<file path="src/rtl/snake_pkg.sv">
// Shared types and constants for the two-snake game round scheduler.
package snake_pkg;

  localparam int DEF_NUM_LEN = 10;
  localparam int DEF_MAX_LEN = 31;

  typedef enum logic [2:0] {
    S_IDLE,
    S_WAIT_TICK,
    S_MOVE,
    S_SETTLE,
    S_SCAN,
    S_RESOLVE,
    S_OVER
  } sched_state_e;

  localparam logic [1:0] WIN_NONE = 2'b00;
  localparam logic [1:0] WIN_P1   = 2'b01;
  localparam logic [1:0] WIN_P2   = 2'b10;
  localparam logic [1:0] WIN_DRAW = 2'b11;

endpackage

</file>
<file path="src/rtl/snake_seg_mux.sv">
// Picks the NUM_LEN-bit segment at index idx out of a packed snake body.
module snake_seg_mux #(
  parameter int MAX_LEN = 31,
  parameter int NUM_LEN = 10,
  parameter int LEN_W   = 5
) (
  input  logic [MAX_LEN*NUM_LEN-1:0] body,
  input  logic [LEN_W-1:0]           idx,
  output logic [NUM_LEN-1:0]         seg
);

  // Out-of-range indices read as zero rather than wrapping.
  always_comb begin
    seg = '0;
    for (int i = 0; i < MAX_LEN; i++) begin
      if (idx == LEN_W'(i)) seg = body[i*NUM_LEN +: NUM_LEN];
    end
  end

endmodule

</file>
<file path="src/rtl/snake_round_sched.sv">
// Move-tick scheduler: pulses the movers once per tick, then serially scans
// both bodies for collisions and resolves death, game-over and winner.
module snake_round_sched
  import snake_pkg::*;
#(
  parameter int MAX_LEN  = DEF_MAX_LEN,
  parameter int NUM_LEN  = DEF_NUM_LEN,
  parameter int LEN_W    = 5,
  parameter int TICK_DIV = 5_000_000,
  parameter int TICK_W   = 23
) (
  input  logic                       clk,
  input  logic                       rst,
  input  logic                       start,
  input  logic                       pause,
  input  logic [MAX_LEN*NUM_LEN-1:0] snake1,
  input  logic [MAX_LEN*NUM_LEN-1:0] snake2,
  input  logic [LEN_W-1:0]           len1,
  input  logic [LEN_W-1:0]           len2,
  output logic                       move_en,
  output logic                       busy,
  output logic                       dead1,
  output logic                       dead2,
  output logic                       game_over,
  output logic [1:0]                 winner,
  output sched_state_e               dbg_state
);

  localparam logic [TICK_W-1:0] TICK_LAST = TICK_W'(TICK_DIV - 1);

  sched_state_e      state, state_nxt;
  logic [TICK_W-1:0] cnt;
  logic [LEN_W-1:0]  idx, l1, l2, lmax, last;
  logic              hit1, hit2;
  logic [NUM_LEN-1:0] head1, head2, seg1, seg2;
  logic              tick_done, scan_last;

  function automatic logic [LEN_W-1:0] clamp_len(input logic [LEN_W-1:0] l);
    if (int'(l) > MAX_LEN) return LEN_W'(MAX_LEN);
    return l;
  endfunction

  assign head1 = snake1[NUM_LEN-1:0];
  assign head2 = snake2[NUM_LEN-1:0];

  snake_seg_mux #(.MAX_LEN(MAX_LEN), .NUM_LEN(NUM_LEN), .LEN_W(LEN_W)) u_mux1 (
    .body (snake1),
    .idx  (idx),
    .seg  (seg1)
  );

  snake_seg_mux #(.MAX_LEN(MAX_LEN), .NUM_LEN(NUM_LEN), .LEN_W(LEN_W)) u_mux2 (
    .body (snake2),
    .idx  (idx),
    .seg  (seg2)
  );

  // Scan runs to the longer snake; two empty snakes still take one scan cycle.
  assign lmax      = (l1 > l2) ? l1 : l2;
  assign last      = (lmax == '0) ? '0 : lmax - LEN_W'(1);
  assign scan_last = (idx == last);
  assign tick_done = !pause && (cnt == TICK_LAST);

  always_ff @(posedge clk or posedge rst) begin
    if (rst) state <= S_IDLE;
    else     state <= state_nxt;
  end

  always_comb begin
    state_nxt = state;
    case (state)
      S_IDLE:      if (start) state_nxt = S_WAIT_TICK;
      S_WAIT_TICK: if (tick_done) state_nxt = S_MOVE;
      S_MOVE:      state_nxt = S_SETTLE;
      S_SETTLE:    state_nxt = S_SCAN;
      S_SCAN:      if (scan_last) state_nxt = S_RESOLVE;
      S_RESOLVE:   state_nxt = (hit1 || hit2) ? S_OVER : S_WAIT_TICK;
      S_OVER:      if (start) state_nxt = S_WAIT_TICK;
      default:     state_nxt = S_IDLE;
    endcase
  end

  always_comb begin
    move_en   = (state == S_MOVE);
    busy      = (state == S_MOVE) || (state == S_SETTLE) ||
                (state == S_SCAN) || (state == S_RESOLVE);
    game_over = (state == S_OVER);
    dbg_state = state;
  end

  always_ff @(posedge clk or posedge rst) begin
    if (rst) begin
      cnt    <= '0;
      idx    <= '0;
      l1     <= '0;
      l2     <= '0;
      hit1   <= 1'b0;
      hit2   <= 1'b0;
      dead1  <= 1'b0;
      dead2  <= 1'b0;
      winner <= WIN_NONE;
    end else begin
      case (state)
        S_IDLE, S_OVER: begin
          if (start) begin
            cnt    <= '0;
            dead1  <= 1'b0;
            dead2  <= 1'b0;
            winner <= WIN_NONE;
          end
        end
        S_WAIT_TICK: begin
          if (!pause) cnt <= (cnt == TICK_LAST) ? '0 : cnt + TICK_W'(1);
        end
        S_SETTLE: begin
          l1   <= clamp_len(len1);
          l2   <= clamp_len(len2);
          hit1 <= 1'b0;
          hit2 <= 1'b0;
          idx  <= '0;
        end
        S_SCAN: begin
          // Cross-body hits include the other head; self hits skip index 0.
          if ((head1 == seg2) && (idx < l2))                    hit1 <= 1'b1;
          if ((head2 == seg1) && (idx < l1))                    hit2 <= 1'b1;
          if ((head1 == seg1) && (idx != '0) && (idx < l1))     hit1 <= 1'b1;
          if ((head2 == seg2) && (idx != '0) && (idx < l2))     hit2 <= 1'b1;
          if (!scan_last) idx <= idx + LEN_W'(1);
        end
        S_RESOLVE: begin
          dead1 <= hit1;
          dead2 <= hit2;
          if (hit1 && hit2) winner <= WIN_DRAW;
          else if (hit1)    winner <= WIN_P2;
          else if (hit2)    winner <= WIN_P1;
          else              winner <= WIN_NONE;
        end
        default: ;
      endcase
    end
  end

endmodule
</file>
<file path="config.mk">
export PLATFORM = ihp-sg13g2
export DESIGN_NAME = snake_round_sched
export DESIGN_NICKNAME = d
export VERILOG_FILES = /design/src/rtl/snake_pkg.sv /design/src/rtl/snake_seg_mux.sv /design/src/rtl/snake_round_sched.sv
export SDC_FILE = /design/constraint.sdc
export NUM_CORES = 1
export LEC_CHECK = 0
export BUFFER_PORTS_ARGS = -buffer_cell sg13g2_buf_2
export CAP_MARGIN = 30
export CORE_ASPECT_RATIO = 0.75
export CORE_UTILIZATION = 35
export CTS_CLUSTER_DIAMETER = 120
export CTS_CLUSTER_SIZE = 6
export DETAILED_ROUTE_END_ITERATION = 8
export GPL_TIMING_DRIVEN = 0
export PLACE_DENSITY = 0.73
export SLEW_MARGIN = 15
export SYNTH_ARGS = -nofsm -noshare
export SYNTH_HDL_FRONTEND = slang
export SYNTH_SLANG_ARGS = --single-unit
</file>
<file path="constraint.sdc">
create_clock -name clk -period 1.7 [get_ports clk]
set_input_delay 0 -clock clk [delete_from_list [all_inputs] [get_ports clk]]
set_output_delay 0 -clock clk [all_outputs]
set_load 0.1 [all_outputs]
</file>
---- Word level (Yosys, flattened, before mapping) ----
Cells that the tools add are included.
operators by class
  add/subtract/negate cells ............... 3
  magnitude comparators ................... 3
  equality and inequality tests ........... 49
  mux-type cells .......................... 89
  reduce and logical (&&, ||, !) cells .... 27
operators with widths
  kind                                                              count
  10-bit 2-to-1 mux                                                 62
  5-bit == test (second input constant)                             15
  23-bit 2-to-1 mux                                                 3
  23-bit case mux with 2 select lines                               1
  10-bit == test                                                    4
  5-bit by 4-bit == test with 1-bit output (second input constant)  8
  23-bit by 1-bit adder with 23-bit output (second input constant)  1
  23-bit == test (second input constant)                            1
  5-bit by 3-bit == test with 1-bit output (second input constant)  4
  3-bit case mux with 6 select lines                                1
  5-bit 2-to-1 mux                                                  3
  3-bit 2-to-1 mux                                                  4
  5-bit by 2-bit == test with 1-bit output (second input constant)  2
  5-bit zero test                                                   2
  5-bit less-than comparator                                        2
  5-bit case mux with 2 select lines                                1
  3-bit == test (second input constant)                             3
  1-bit logical AND                                                 8
  2-bit inequality test (second input constant)                     4
  1-bit case mux with 2 select lines                                4
  2-bit AND reduction                                               4
  3-bit by 2-bit == test with 1-bit output (second input constant)  2
  1-bit 2-to-1 mux                                                  6
  2-bit 2-to-1 mux                                                  3
  16 further kinds                                                  23
word-level totals
  bits in registers ....................... 47
  word-level logic and storage cells ...... 181

---- Depth between registers and ports, before layout ----
Gate-level depths: netlist (run 1).
  depth after elaboration ................. 37
  depth in mapped cells ................... 13
  gate-level depth less buffers ........... 9

---- Cells and area by module ----
From an unflattened synthesis (run 1), not the netlist that was laid out.
second synthesis, totals
  cell total of the unflattened synthesis .. 1311
  area, all modules ....................... 16045.9 um^2
by module, submodules not included
  module             times used  cells each  area an instance (um^2)  seq. area each (um^2)
  snake_seg_mux      2           432         4905.9                   0.0
  snake_round_sched  1           447         6234.0                   2204.5

---- Worst setup path after synthesis (run 1) ----
Ideal clock, no wire load.
  kind .................................... register -> register
  start point ............................. register state[1], in the netlist dbg_state[1]
  end point ............................... register cnt[11]
  setup time .............................. 0.130 ns
  data arrival time ....................... 2.366 ns
  setup slack ............................. -0.796 ns
  cell stages (with the launch flop) ...... 12
  path buffers ............................ 2
  period minus slack after synthesis ...... 2.496 ns
  cells stage by stage .................... dfrbpq_1 xor2_1 nor2_1 and2_1 buf_1 nor2_1 nor2_1 and3_1 buf_1 and4_1 xnor2_1 nor2_1
on the way
  cells in the longest elaborated chain, start to end .. 4
  elaborated cells on any way between the ends .. 9
  classes of those cells .................. eq/ne: 4; mux: 1; reduce/logical: 4
RTL lines
  item                                                                                                     RTL line                  text
  start, declared                                                                                          snake_round_sched.sv:31   sched_state_e state, state_nxt;
  start signal, assigned                                                                                   snake_round_sched.sv:66   else state <= state_nxt;
  3-bit == test / 3-bit zero test (equally long branches)                                                  snake_round_sched.sv:103  case (state)
  2-bit OR reduction (no line)                                                                             --
  2-bit by 1-bit inequality test with 1-bit output (no line) / 2-bit nonzero test (equally long branches)  --
  3-bit AND reduction (no line)                                                                            --
  end signal, assigned                                                                                     snake_round_sched.sv:113  if (!pause) cnt <= (cnt == TICK_LAST) ? '0 : cnt + TICK_W'(1);
  end, declared                                                                                            snake_round_sched.sv:32   logic [TICK_W-1:0] cnt;
Parallel ways exist; a longest one is shown, timed or not.
A chain may end at the register's enable or synchronous reset.

---- Worst setup path after layout (run 1) ----
  start point ............................. register idx[1]
  end point ............................... register hit1
on the way
  cells in the longest elaborated chain, start to end .. 37
  elaborated cells on any way between the ends .. 105
  classes of those cells .................. order compare: 2; eq/ne: 33; mux: 64; reduce/logical: 6
RTL lines
  item                                                                                                   RTL line                  text
  start, declared                                                                                        snake_round_sched.sv:33   logic [LEN_W-1:0] idx, l1, l2, lmax, last;
  start signal, assigned                                                                                 snake_round_sched.sv:128  if (!scan_last) idx <= idx + LEN_W'(1);
  5-bit zero test                                                                                        snake_seg_mux.sv:16       if (idx == LEN_W'(i)) seg = body[i*NUM_LEN +: NUM_LEN];
  10-bit 2-to-1 mux (31 in a row)                                                                        snake_seg_mux.sv:16
  10-bit == test                                                                                         snake_round_sched.sv:126  if ((head1 == seg1) && (idx != '0) && (idx < l1)) hit1 <= 1'b1;
  1-bit logical AND (2 in a row)                                                                         snake_round_sched.sv:126
  3-bit by 1-bit inequality test with 1-bit output (no line) / 1-bit 2-to-1 mux (equally long branches)  --
  2-bit AND reduction (no line) / 1-bit case mux with 2 select lines (equally long branches)             --
  end signal, assigned                                                                                   snake_round_sched.sv:118  hit1 <= 1'b0;
  end signal, assigned                                                                                   snake_round_sched.sv:124  if ((head1 == seg2) && (idx < l2)) hit1 <= 1'b1;
  end signal, assigned                                                                                   snake_round_sched.sv:126
  end, declared                                                                                          snake_round_sched.sv:34   logic hit1, hit2;
Parallel ways exist; a longest one is shown, timed or not.

==> impl_metrics.toml, run 1 <==
[finish]
seq_area_um2 = 2223
final_area_um2 = 21620
n_antenna_cell = 0
finalNetCount = 2494
layout_commonest_cell = "buf_2"
area_delta_synth_final_pct = 75.15
final_cell_mix = "buf_2, a22oi_1, buf_1"
nFillCells = 1898
drive_above_1_share = 0.4718
multi_input_area_um2 = 9233

[global_routing]
grt_max_degree = 9
grt_pass1_wl_um = 119000
antenna_found_initial = 0
gr-total-overflow = 0
grt_pass1_vias = 12880
track_usage = 0.2280

[worst_setup_path]
cp.arrival_ns = 2.37
crit_type = "flop to flop"
path_max_fanout = 8
cp_data_required_time_ns = 1.75
cp-end-kind = "flop"
start_kind = "flop"

[die]
fp.dieH_um = 197.6
tap_cells = 0
pin_count = 644
row_count = 42
start_util = 0.3592
chipWidth_um = 251.9
die-area_um2 = 49780
fp.coreArea_um2 = 34370

[clock_tree]
h-tree-depth = 3
cts_buffers = 9
clk_root_buffer_cell = "buf_8"
clk_path_buf_depth = 2
cts_tree = "done"
clk_latency_ns = 0.18
clkSlewWorstSetupHoldPaths_ns = 0.03
cts.sinks = 45

[placed_design]
dpl.hpwl_um = 78400
place_congestion = 0.7104
pre_cts_ws_ns = -1.549
numPortBuffers = 643
postPlaceCellArea_um2 = 18930

[synth]
synth_seq_cells = 45
synth_comb_area_leader = "compound AO/OA/AOI/OAI gates"
synth_cells = 1016
yosysWarnings = 1
syn_avg_cell_area_um2 = 12.15
synth_xor_area_frac = 0.06590
syn_area_um2 = 12350
synth_compound_area_frac = 0.3219
synth_fp_nets = 1650
yosysSeqAreaShare = 0.1787
yosysUniqueCellTypes = 35
synthMuxAreaShare = 0.02648
yosys.area_share.simple = 0.3076

[sta]
fin_setup_tns_ns = -2.441
fmax_ghz = 0.4313
slew_viol_final = 0
fin_crit_ns = 2.319
period_share = 1.364
worst_slew_pin_slew_ns = 0.4984
max_slew_margin = 0.8012
setup_viol = 7
finalHoldViolCount = 0
fin_skew_ns = 0.003951
layout_setup_ws_ns = -0.6188
drv_fanout = 0
rsz0062_at_grt = "yes"

[route]
vias = 13920
wl_metal3_um = 43130
wl_um = 92180
avgRoutedWirePerCell_um = 49.42
dr.pass1.iters = 5
drt_iter0_markers = 1950
ant_nets = 0
drc_errors = 0
via_per_inst = 7.466
wl_metal4_um = 12930
wl_metal2_um = 31470

[status]
violations = "setup timing"
run_status = "finished with violations"

[power_and_ir_drop]
total_leakage_power_nw = 974.9
power_density_nw_per_um2 = 361.9
irDropWorstVdd_mv = 17.48
p_total_w = 0.007825

[hold_path]
hp-class = "input port to flop"

[run]
max-cap-violations = 0
==> state kept, by name, indices dropped and copies added, names as in the netlist <==
name       flops
cnt           23
idx            5
l1             5
l2             5
dbg_state      3
dead1          1
hit1           1
hit2           1
winner         1
==> what timing repair did <==
item / in CTS / in global routing
setup endpoints to repair: 12 / 14
resized for setup: 253 / 31
hold buffers: 0 / 0
setup buffers: 72 / 44
pin swaps: 79 / 47
==> per-layer routing <==
layer | share of wire | GRT usage | up-vias
Metal5 | 0.050 | 0.03276 | -
Metal4 | 0.14 | 0.04537 | 279
Metal1 | - | - | 5747
Metal3 | 0.47 | 0.3972 | 1557
Metal2 | 0.34 | 0.4397 | 6341
==> cell type report <==
class | count | area share
inverter | 22 | 0.005706
clock buffer | 13 | 0.01116
sequential | 45 | 0.1028
timing repair buffer | 854 | 0.3970
buffer | 93 | 0.05555
clock inverter | 3 | 0.0007552
multi-input combinational | 835 | 0.4270
==> Yosys cell counts <==
master    number  area, µm²
nand3_1       34      308.4
nand2b_1      20      181.4
a22oi_1      290       3146
a21o_1        13      165.1
nand2_1       48      348.4
nor2_1        59      428.2
nor4_2         1      21.77
and2_1        10      90.72
buf_8          2      47.17
buf_4         21      304.8
mux2_1        18      326.6
or2_2          2      21.77
and3_1        10      127.0
a21oi_1       23      208.7
or3_1          3      38.10
or4_1          9      130.6
nor2b_2        1      12.70
a221oi_1      11      159.7
dfrbpq_1      45       2204
nand4_1       90      979.8
xor2_1        34      493.5
nand3b_1      11      139.7
nor4_1        27      293.9
nor3_1        28      254.0
nor2_2         4      43.55
buf_1         40      290.3
inv_1         21      114.3
nor2b_1       17      154.2
or2_1          7      63.50
xnor2_1       22      319.3
buf_2         51      462.7
nand2_2        1      10.89
inv_2          1      7.258
and4_1        10      145.2
o21ai_1       32      290.3
==> where the power goes <==
part / switching (W) / total (W) / internal, W
registers: 0.000119 / 0.00189 / 0.00177
logic: 0.00290 / 0.00521 / 0.00230
clock network: 0.000302 / 0.000724 / 0.000421
==> final timing paths <==
path | from | end | slack (ns) | depth (start not counted)
setup / recovery | idx[1] | hit1 | -0.62 | 14
hold / removal | len1[0] | l1[0] | 0.01 | 2
setup reg to reg | idx[1] | hit1 | -0.62 | 14
hold reg to reg | cnt[12] | cnt[12] | 0.30 | 2
max in group asynchronous | rst | cnt[0] | 0.93 | 5
min in group asynchronous | rst | dbg_state[2] | 0.19 | 3
==> critical path, stage by stage (launching register included) <==
cell and delay, ns:
dfrbpq_2 0.19, buf_8 0.08, nand2b_1 0.10, buf_8 0.12
nor3_1 0.04, buf_2 0.12, buf_8 0.11, a22oi_1 0.09
nand4_1 0.44, nor4_2 0.18, buf_2 0.15, xor2_1 0.12
nand3_1 0.11, nor4_2 0.17, or3_1 0.15
==> logic make-up (layout without fill, tap and decap cells) <==
| logic type | count (synthesis) | count (layout) |
|---|---|---|
| AO/OA/AOI/OAI | 369 | 369 |
| XOR/XNOR | 56 | 56 |
| buffers and inverters | 136 | 985 |
| flip-flops | 45 | 45 |
| multiplexers | 18 | 18 |
| AND/OR/NAND/NOR | 392 | 392 |
==> metrics by stage <==
step	hold WS [ns]	utilization	instances
after global placement	0.1934	0.5308	1659
after global routing	0.0004425	0.6291	1865
after CTS	0.002421	0.6134	1821
after floorplan	0.1313	-	1016
final	0.01497	0.6291	1865
after detailed placement	0.1958	0.5508	1754
Note: power is estimated with default switching activity, not from simulation.
==> inputs of run 2 (changes only) <==
- CAP_MARGIN: 30 -> 20
- CTS_CLUSTER_DIAMETER: 120 -> not set
- REMOVE_ABC_BUFFERS: not set -> 1
==> run 2 against run 1 <==
  * The run still ends with setup timing unresolved
  * Register-to-register slack got worse by 0.08 ns
  * Cell count is 3.3% lower
  * Sequential share of layout area grew 0.51 points
  * First-iteration DRC count up 25%
  * Sequential power up 4%
  * Utilization decreased by 2.7 points
  * Clock power decreased by 6.1%
  * Routed wire length grew 1.5%
  * Clock-buffer cell count fell by 4
  * Non-clock buffer count shrank 58
  * Combinational power barely moved
  * Largest cell class is now multi-input combinational cells
  * Largest power group unchanged
  * Highest routed layer unchanged
==> impl_metrics.toml, run 2 (synthesized netlist as in run 1, its figures left out) <==
[clock_tree]
clk_path_buf_depth = 2
cts_buffers = 9
cts.sinks = 45
clkSlewWorstSetupHoldPaths_ns = 0.03
cts_tree = "done"
ctsHoldBuffers = 0
clk_root_buffer_cell = "buf_8"
h-tree-depth = 3
clk_latency_ns = 0.18

[finish]
drive_above_1_share = 0.4870
area_delta_synth_final_pct = 67.64
layout_commonest_cell = "buf_2"
top_register = "cnt"
finalNetCount = 2436
finalNonFillerCells = 1803
n_antenna_cell = 0
finish.utilization = 0.6022
largest_reg_flops = 23
nFillCells = 1894
final_area_um2 = 20700
final_cell_mix = "buf_2, a22oi_1, buf_1"

[die]
tap_cells = 0
fp.dieH_um = 197.6
die-area_um2 = 49780
pin_count = 644
row_count = 42
fp.coreArea_um2 = 34370
chipWidth_um = 251.9
start_util = 0.3592

[global_routing]
gr-total-overflow = 0
grt_pass1_wl_um = 119300
grt_max_degree = 9
grt_pass1_vias = 12830
track_usage = 0.2279
antenna_found_initial = 0

[route]
ant_nets = 0
dr.pass1.iters = 5
drc_errors = 0
wl_um = 93520
vias = 14370
drt_iter0_markers = 2433
via_per_inst = 7.969
avgRoutedWirePerCell_um = 51.87

[worst_setup_path]
reg2reg_to = "hit2"
worstRegToRegCells = 16
critPathLaunch = "idx[4]"
r2r_slack_ns = -0.70
cp_data_required_time_ns = 1.75
r2r-start = "idx[4]"
start_kind = "flop"
cp.arrival_ns = 2.45
crit_type = "flop to flop"
endpoint = "hit2"
path_max_fanout = 5
cp-end-kind = "flop"

[placed_design]
dp_cells = 1679
postPlaceCellArea_um2 = 18050
place_congestion = 0.7751
numPortBuffers = 643
pre_cts_ws_ns = -1.439
dpl.hpwl_um = 76360

[sta]
rsz0062_at_grt = "yes"
slew_viol_final = 0
setup_viol = 7
finalHoldViolCount = 0
drv_fanout = 0
fin_crit_ns = 2.397
worst_slew_pin_slew_ns = 0.4367
fin_skew_ns = 0.003835
fmax_ghz = 0.4171
period_share = 1.410
max_slew_margin = 0.8258
layout_setup_ws_ns = -0.6973

[hold_path]
hp-class = "input port to flop"

[power_and_ir_drop]
total_leakage_power_nw = 1021
irDropWorstVdd_mv = 9.548
power_density_nw_per_um2 = 378.8

[status]
run_status = "finished with violations"
violations = "setup timing"

[run]
max-cap-violations = 0
[run 2: cell count changes in the layout (fill, tap and decap cells not counted), sizes merged]
cell,change
buf,-62
[run 2: power by group]
part	switching, W	internal, W
Sequential	0.000184	0.00179
Clock	0.000285	0.000394
Combinational	0.00294	0.00224
Total	0.00341	0.00443
[run 2: what timing repair did]
| action | 4_1_cts | 5_1_grt |
|---|---|---|
| endpoints found under the setup margin | 18 | 19 |
| resized for setup | 221 | 83 |
| pin swaps | 82 | 89 |
| setup buffers | 100 | 37 |
[run 2: layer usage]
layer | share of wire | track usage | routed length (µm) | vias up
Metal1 | - | - | - | 5618
Metal2 | 0.34 | 0.4630 | 31750 | 6505
Metal3 | 0.41 | 0.3547 | 38560 | 1865
Metal4 | 0.21 | 0.09126 | 19380 | 380
Metal5 | 0.041 | 0.01923 | 3829 | -
[run 2: through the flow]
step                      power [W]  hold WS (ns)  TNS, ns
final                      0.007839       0.01830   -2.130
after global routing       0.008093      0.004611   -2.494
after CTS                  0.007301      0.002438   -1.168
after detailed placement   0.005968        0.1945   -7.100
after global placement     0.005704        0.1918   -8.762
after floorplan            0.004398        0.1313   -13.39
[run 2: layout make-up]
cell class | instances | area (µm²) | share of cell area
Clock inverter | 3 | 16.33 | 0.0007891
Clock buffer | 9 | 212.3 | 0.01026
Inverter | 22 | 121.6 | 0.005874
Multi-Input combinational cell | 835 | 9310 | 0.4499
Timing Repair Buffer | 889 | 8802 | 0.4253
Sequential cell | 45 | 2234 | 0.1079
[run 2: critical path, cell delays in order (launching register included)]
cell and delay (ns):
dfrbpq_2 0.20, buf_8 0.09, buf_16 0.07, buf_16 0.07, nand3b_1 0.06, buf_2 0.12, nor2_2 0.08, buf_1 0.08
buf_1 0.13, a22oi_1 0.18, nand4_1 0.21, or4_1 0.33, buf_1 0.12, xor2_1 0.12, nor4_2 0.21, nand4_1 0.13
nand3_1 0.08
[run 2: worst min-delay path by stage]
| stage | startpoint | end | slack, ns | depth (start not counted) |
|---|---|---|---|---|
| 3_3_place_gp | len2[2] | l2[2] | 0.19 | 2 |
| 2_1_floorplan | len1[0] | l1[0] | 0.13 | 1 |
| 3_5_place_dp | len1[2] | l1[2] | 0.19 | 2 |
| 4_1_cts | len1[2] | l1[2] | 0.002 | 2 |
| 5_1_grt | len2[4] | l2[4] | 0.005 | 2 |
| 6_report | len2[1] | l2[1] | 0.02 | 2 |
==> inputs of run 3 (changes only) <==
- CORE_MARGIN: not set -> 18
==> run 3 against run 2 <==
  * The run still ends with setup timing unresolved
  * Via count down 1.7%
  * Worst setup slack better by 0.13 ns
  * First-iteration DRC count down 20%
  * Die area up 0.91%
  * Fmax up 5.7%
  * Register-to-register slack better by 0.13 ns
  * Flip-flop and latch count unchanged
  * Cell area up 1.4%
  * Cell count about the same
  * Sequential share of layout area down 0.19 points
  * Non-clock buffer count up 1
  * Clock-buffer cell count unchanged
  * Critical endpoint is now hit1
==> impl_metrics.toml, run 3 (synthesized netlist as in run 1, its figures left out) <==
[sta]
drv_fanout = 0
setup_viol = 7
fin_setup_tns_ns = -1.821
fmax_ghz = 0.4410
slew_viol_final = 0
finalHoldViolCount = 0
fin_crit_ns = 2.267
rsz0062_at_grt = "yes"
holdWs_ns = 0.01454
max_slew_margin = 0.8279
fin_skew_ns = 0.004099
worst_slew_pin_slew_ns = 0.4316
layout_setup_ws_ns = -0.5674
period_share = 1.334

[die]
row_count = 42
fp.dieH_um = 198.6
start_util = 0.3592
chipWidth_um = 252.9
tap_cells = 0
fp.coreArea_um2 = 34370
pin_count = 644
die-area_um2 = 50230

[finish]
n_antenna_cell = 0
seq_area_um2 = 2224
finish.utilization = 0.6103
top_register = "cnt"
area_delta_synth_final_pct = 69.91
drive_above_1_share = 0.4828
finalNonFillerCells = 1804
layout_commonest_cell = "buf_2"
multi_input_area_um2 = 9288
nFillCells = 1882
finalNetCount = 2437
largest_reg_flops = 23
final_cell_mix = "buf_2, a22oi_1, buf_1"

[route]
via_per_inst = 7.829
ant_nets = 0
drt_iter0_markers = 1947
vias = 14120
drc_errors = 0
wl_um = 93280
dr.pass1.iters = 5
avgRoutedWirePerCell_um = 51.71

[clock_tree]
clk_path_buf_depth = 2
cts_tree = "done"
clk_latency_ns = 0.18
h-tree-depth = 3
clkSlewWorstSetupHoldPaths_ns = 0.03
cts.sinks = 45
clk_root_buffer_cell = "buf_8"
cts_buffers = 9

[placed_design]
dp_cells = 1682
dpl.hpwl_um = 77390
numPortBuffers = 643
pre_cts_ws_ns = -1.453
place_congestion = 0.7743

[hold_path]
hp-class = "input port to flop"

[worst_setup_path]
cp_data_required_time_ns = 1.77
path_max_fanout = 8
start_kind = "flop"
cp.arrival_ns = 2.33
crit_type = "flop to flop"
cp-end-kind = "flop"

[global_routing]
grt_pass1_wl_um = 120500
track_usage = 0.2285
gr-total-overflow = 0
antenna_found_initial = 0
grt_max_degree = 9
grt_pass1_vias = 12890

[power_and_ir_drop]
irDropWorstVdd_mv = 11.11
total_leakage_power_nw = 1017
power_density_nw_per_um2 = 367.3

[run]
max-cap-violations = 0

[status]
violations = "setup timing"
run_status = "finished with violations"
[run 3: cell types whose count changed in the layout (fill, tap and decap cells not counted), moves of 5 or more]
| cell | before | now |
|---|---|---|
| dfrbpq_1 | 29 | 34 |
| dfrbpq_2 | 16 | 11 |
| buf_8 | 49 | 67 |
| buf_2 | 699 | 681 |
[run 3: timing repair]
item	CTS	global route
gates cloned	0	0
resized for setup	286	52
setup buffers	88	40
hold buffers	1	2
setup endpoints to repair	17	19
pin swaps	113	67
endpoints found under the hold margin	1	2
[run 3: path summary, 6_finish.rpt]
kind	startpoint	to	slack, ns	depth (start not counted)
worst max-delay path	idx[4]	hit1	-0.57	15
worst min-delay path	len2[4]	l2[4]	0.01	2
worst max register to register	idx[4]	hit1	-0.57	15
worst min register to register	cnt[2]	cnt[2]	0.30	1
max in group asynchronous	rst	l1[0]	0.80	5
min in group asynchronous	rst	l1[3]	0.27	3
[run 3: worst max-delay path, cell delays in order (launching register included)]
cell      delay, ns
dfrbpq_2       0.19
buf_8          0.09
buf_16         0.08
buf_16         0.07
nand3_1        0.10
buf_1          0.11
nor2_2         0.05
buf_2          0.11
buf_8          0.11
a22oi_1        0.09
nand4_1        0.19
nor4_2         0.26
xor2_1         0.20
nand4_1        0.19
nor4_2         0.18
or3_1          0.12
[run 3: cell type report]
type / count / share of cell area
clock buffers: 9 / 0.01012
clock inverters: 3 / 0.0007785
inverters: 22 / 0.005795
multi-input cells: 835 / 0.4428
flip-flops and latches: 45 / 0.1060
repair buffers: 890 / 0.4345
[run 3: report_power, final]
| part | switching (W) | internal, W | total (W) |
|---|---|---|---|
| Clock | 0.000300 | 0.000395 | 0.000695 |
| Sequential | 0.000193 | 0.00178 | 0.00197 |
| Combinational | 0.00287 | 0.00216 | 0.00504 |
| Total | 0.00337 | 0.00434 | 0.00771 |
[run 3: metal layers]
layer | track usage | vias up | routed length, µm
Metal3 | 0.3521 | 1797 | 39200
Metal5 | 0.02142 | - | 3347
Metal1 | - | 5620 | -
Metal2 | 0.4718 | 6436 | 32680
Metal4 | 0.09096 | 271 | 18050
[run 3: per-stage QoR]
step | area (µm²) | total power [W]
4_1_cts | 20250 | 0.007274
3_5_place_dp | 18070 | 0.005965
2_1_floorplan | 11240 | 0.004398
6_report | 20980 | 0.007705
3_3_place_gp | 17070 | 0.005716
5_1_grt | 20980 | 0.007962
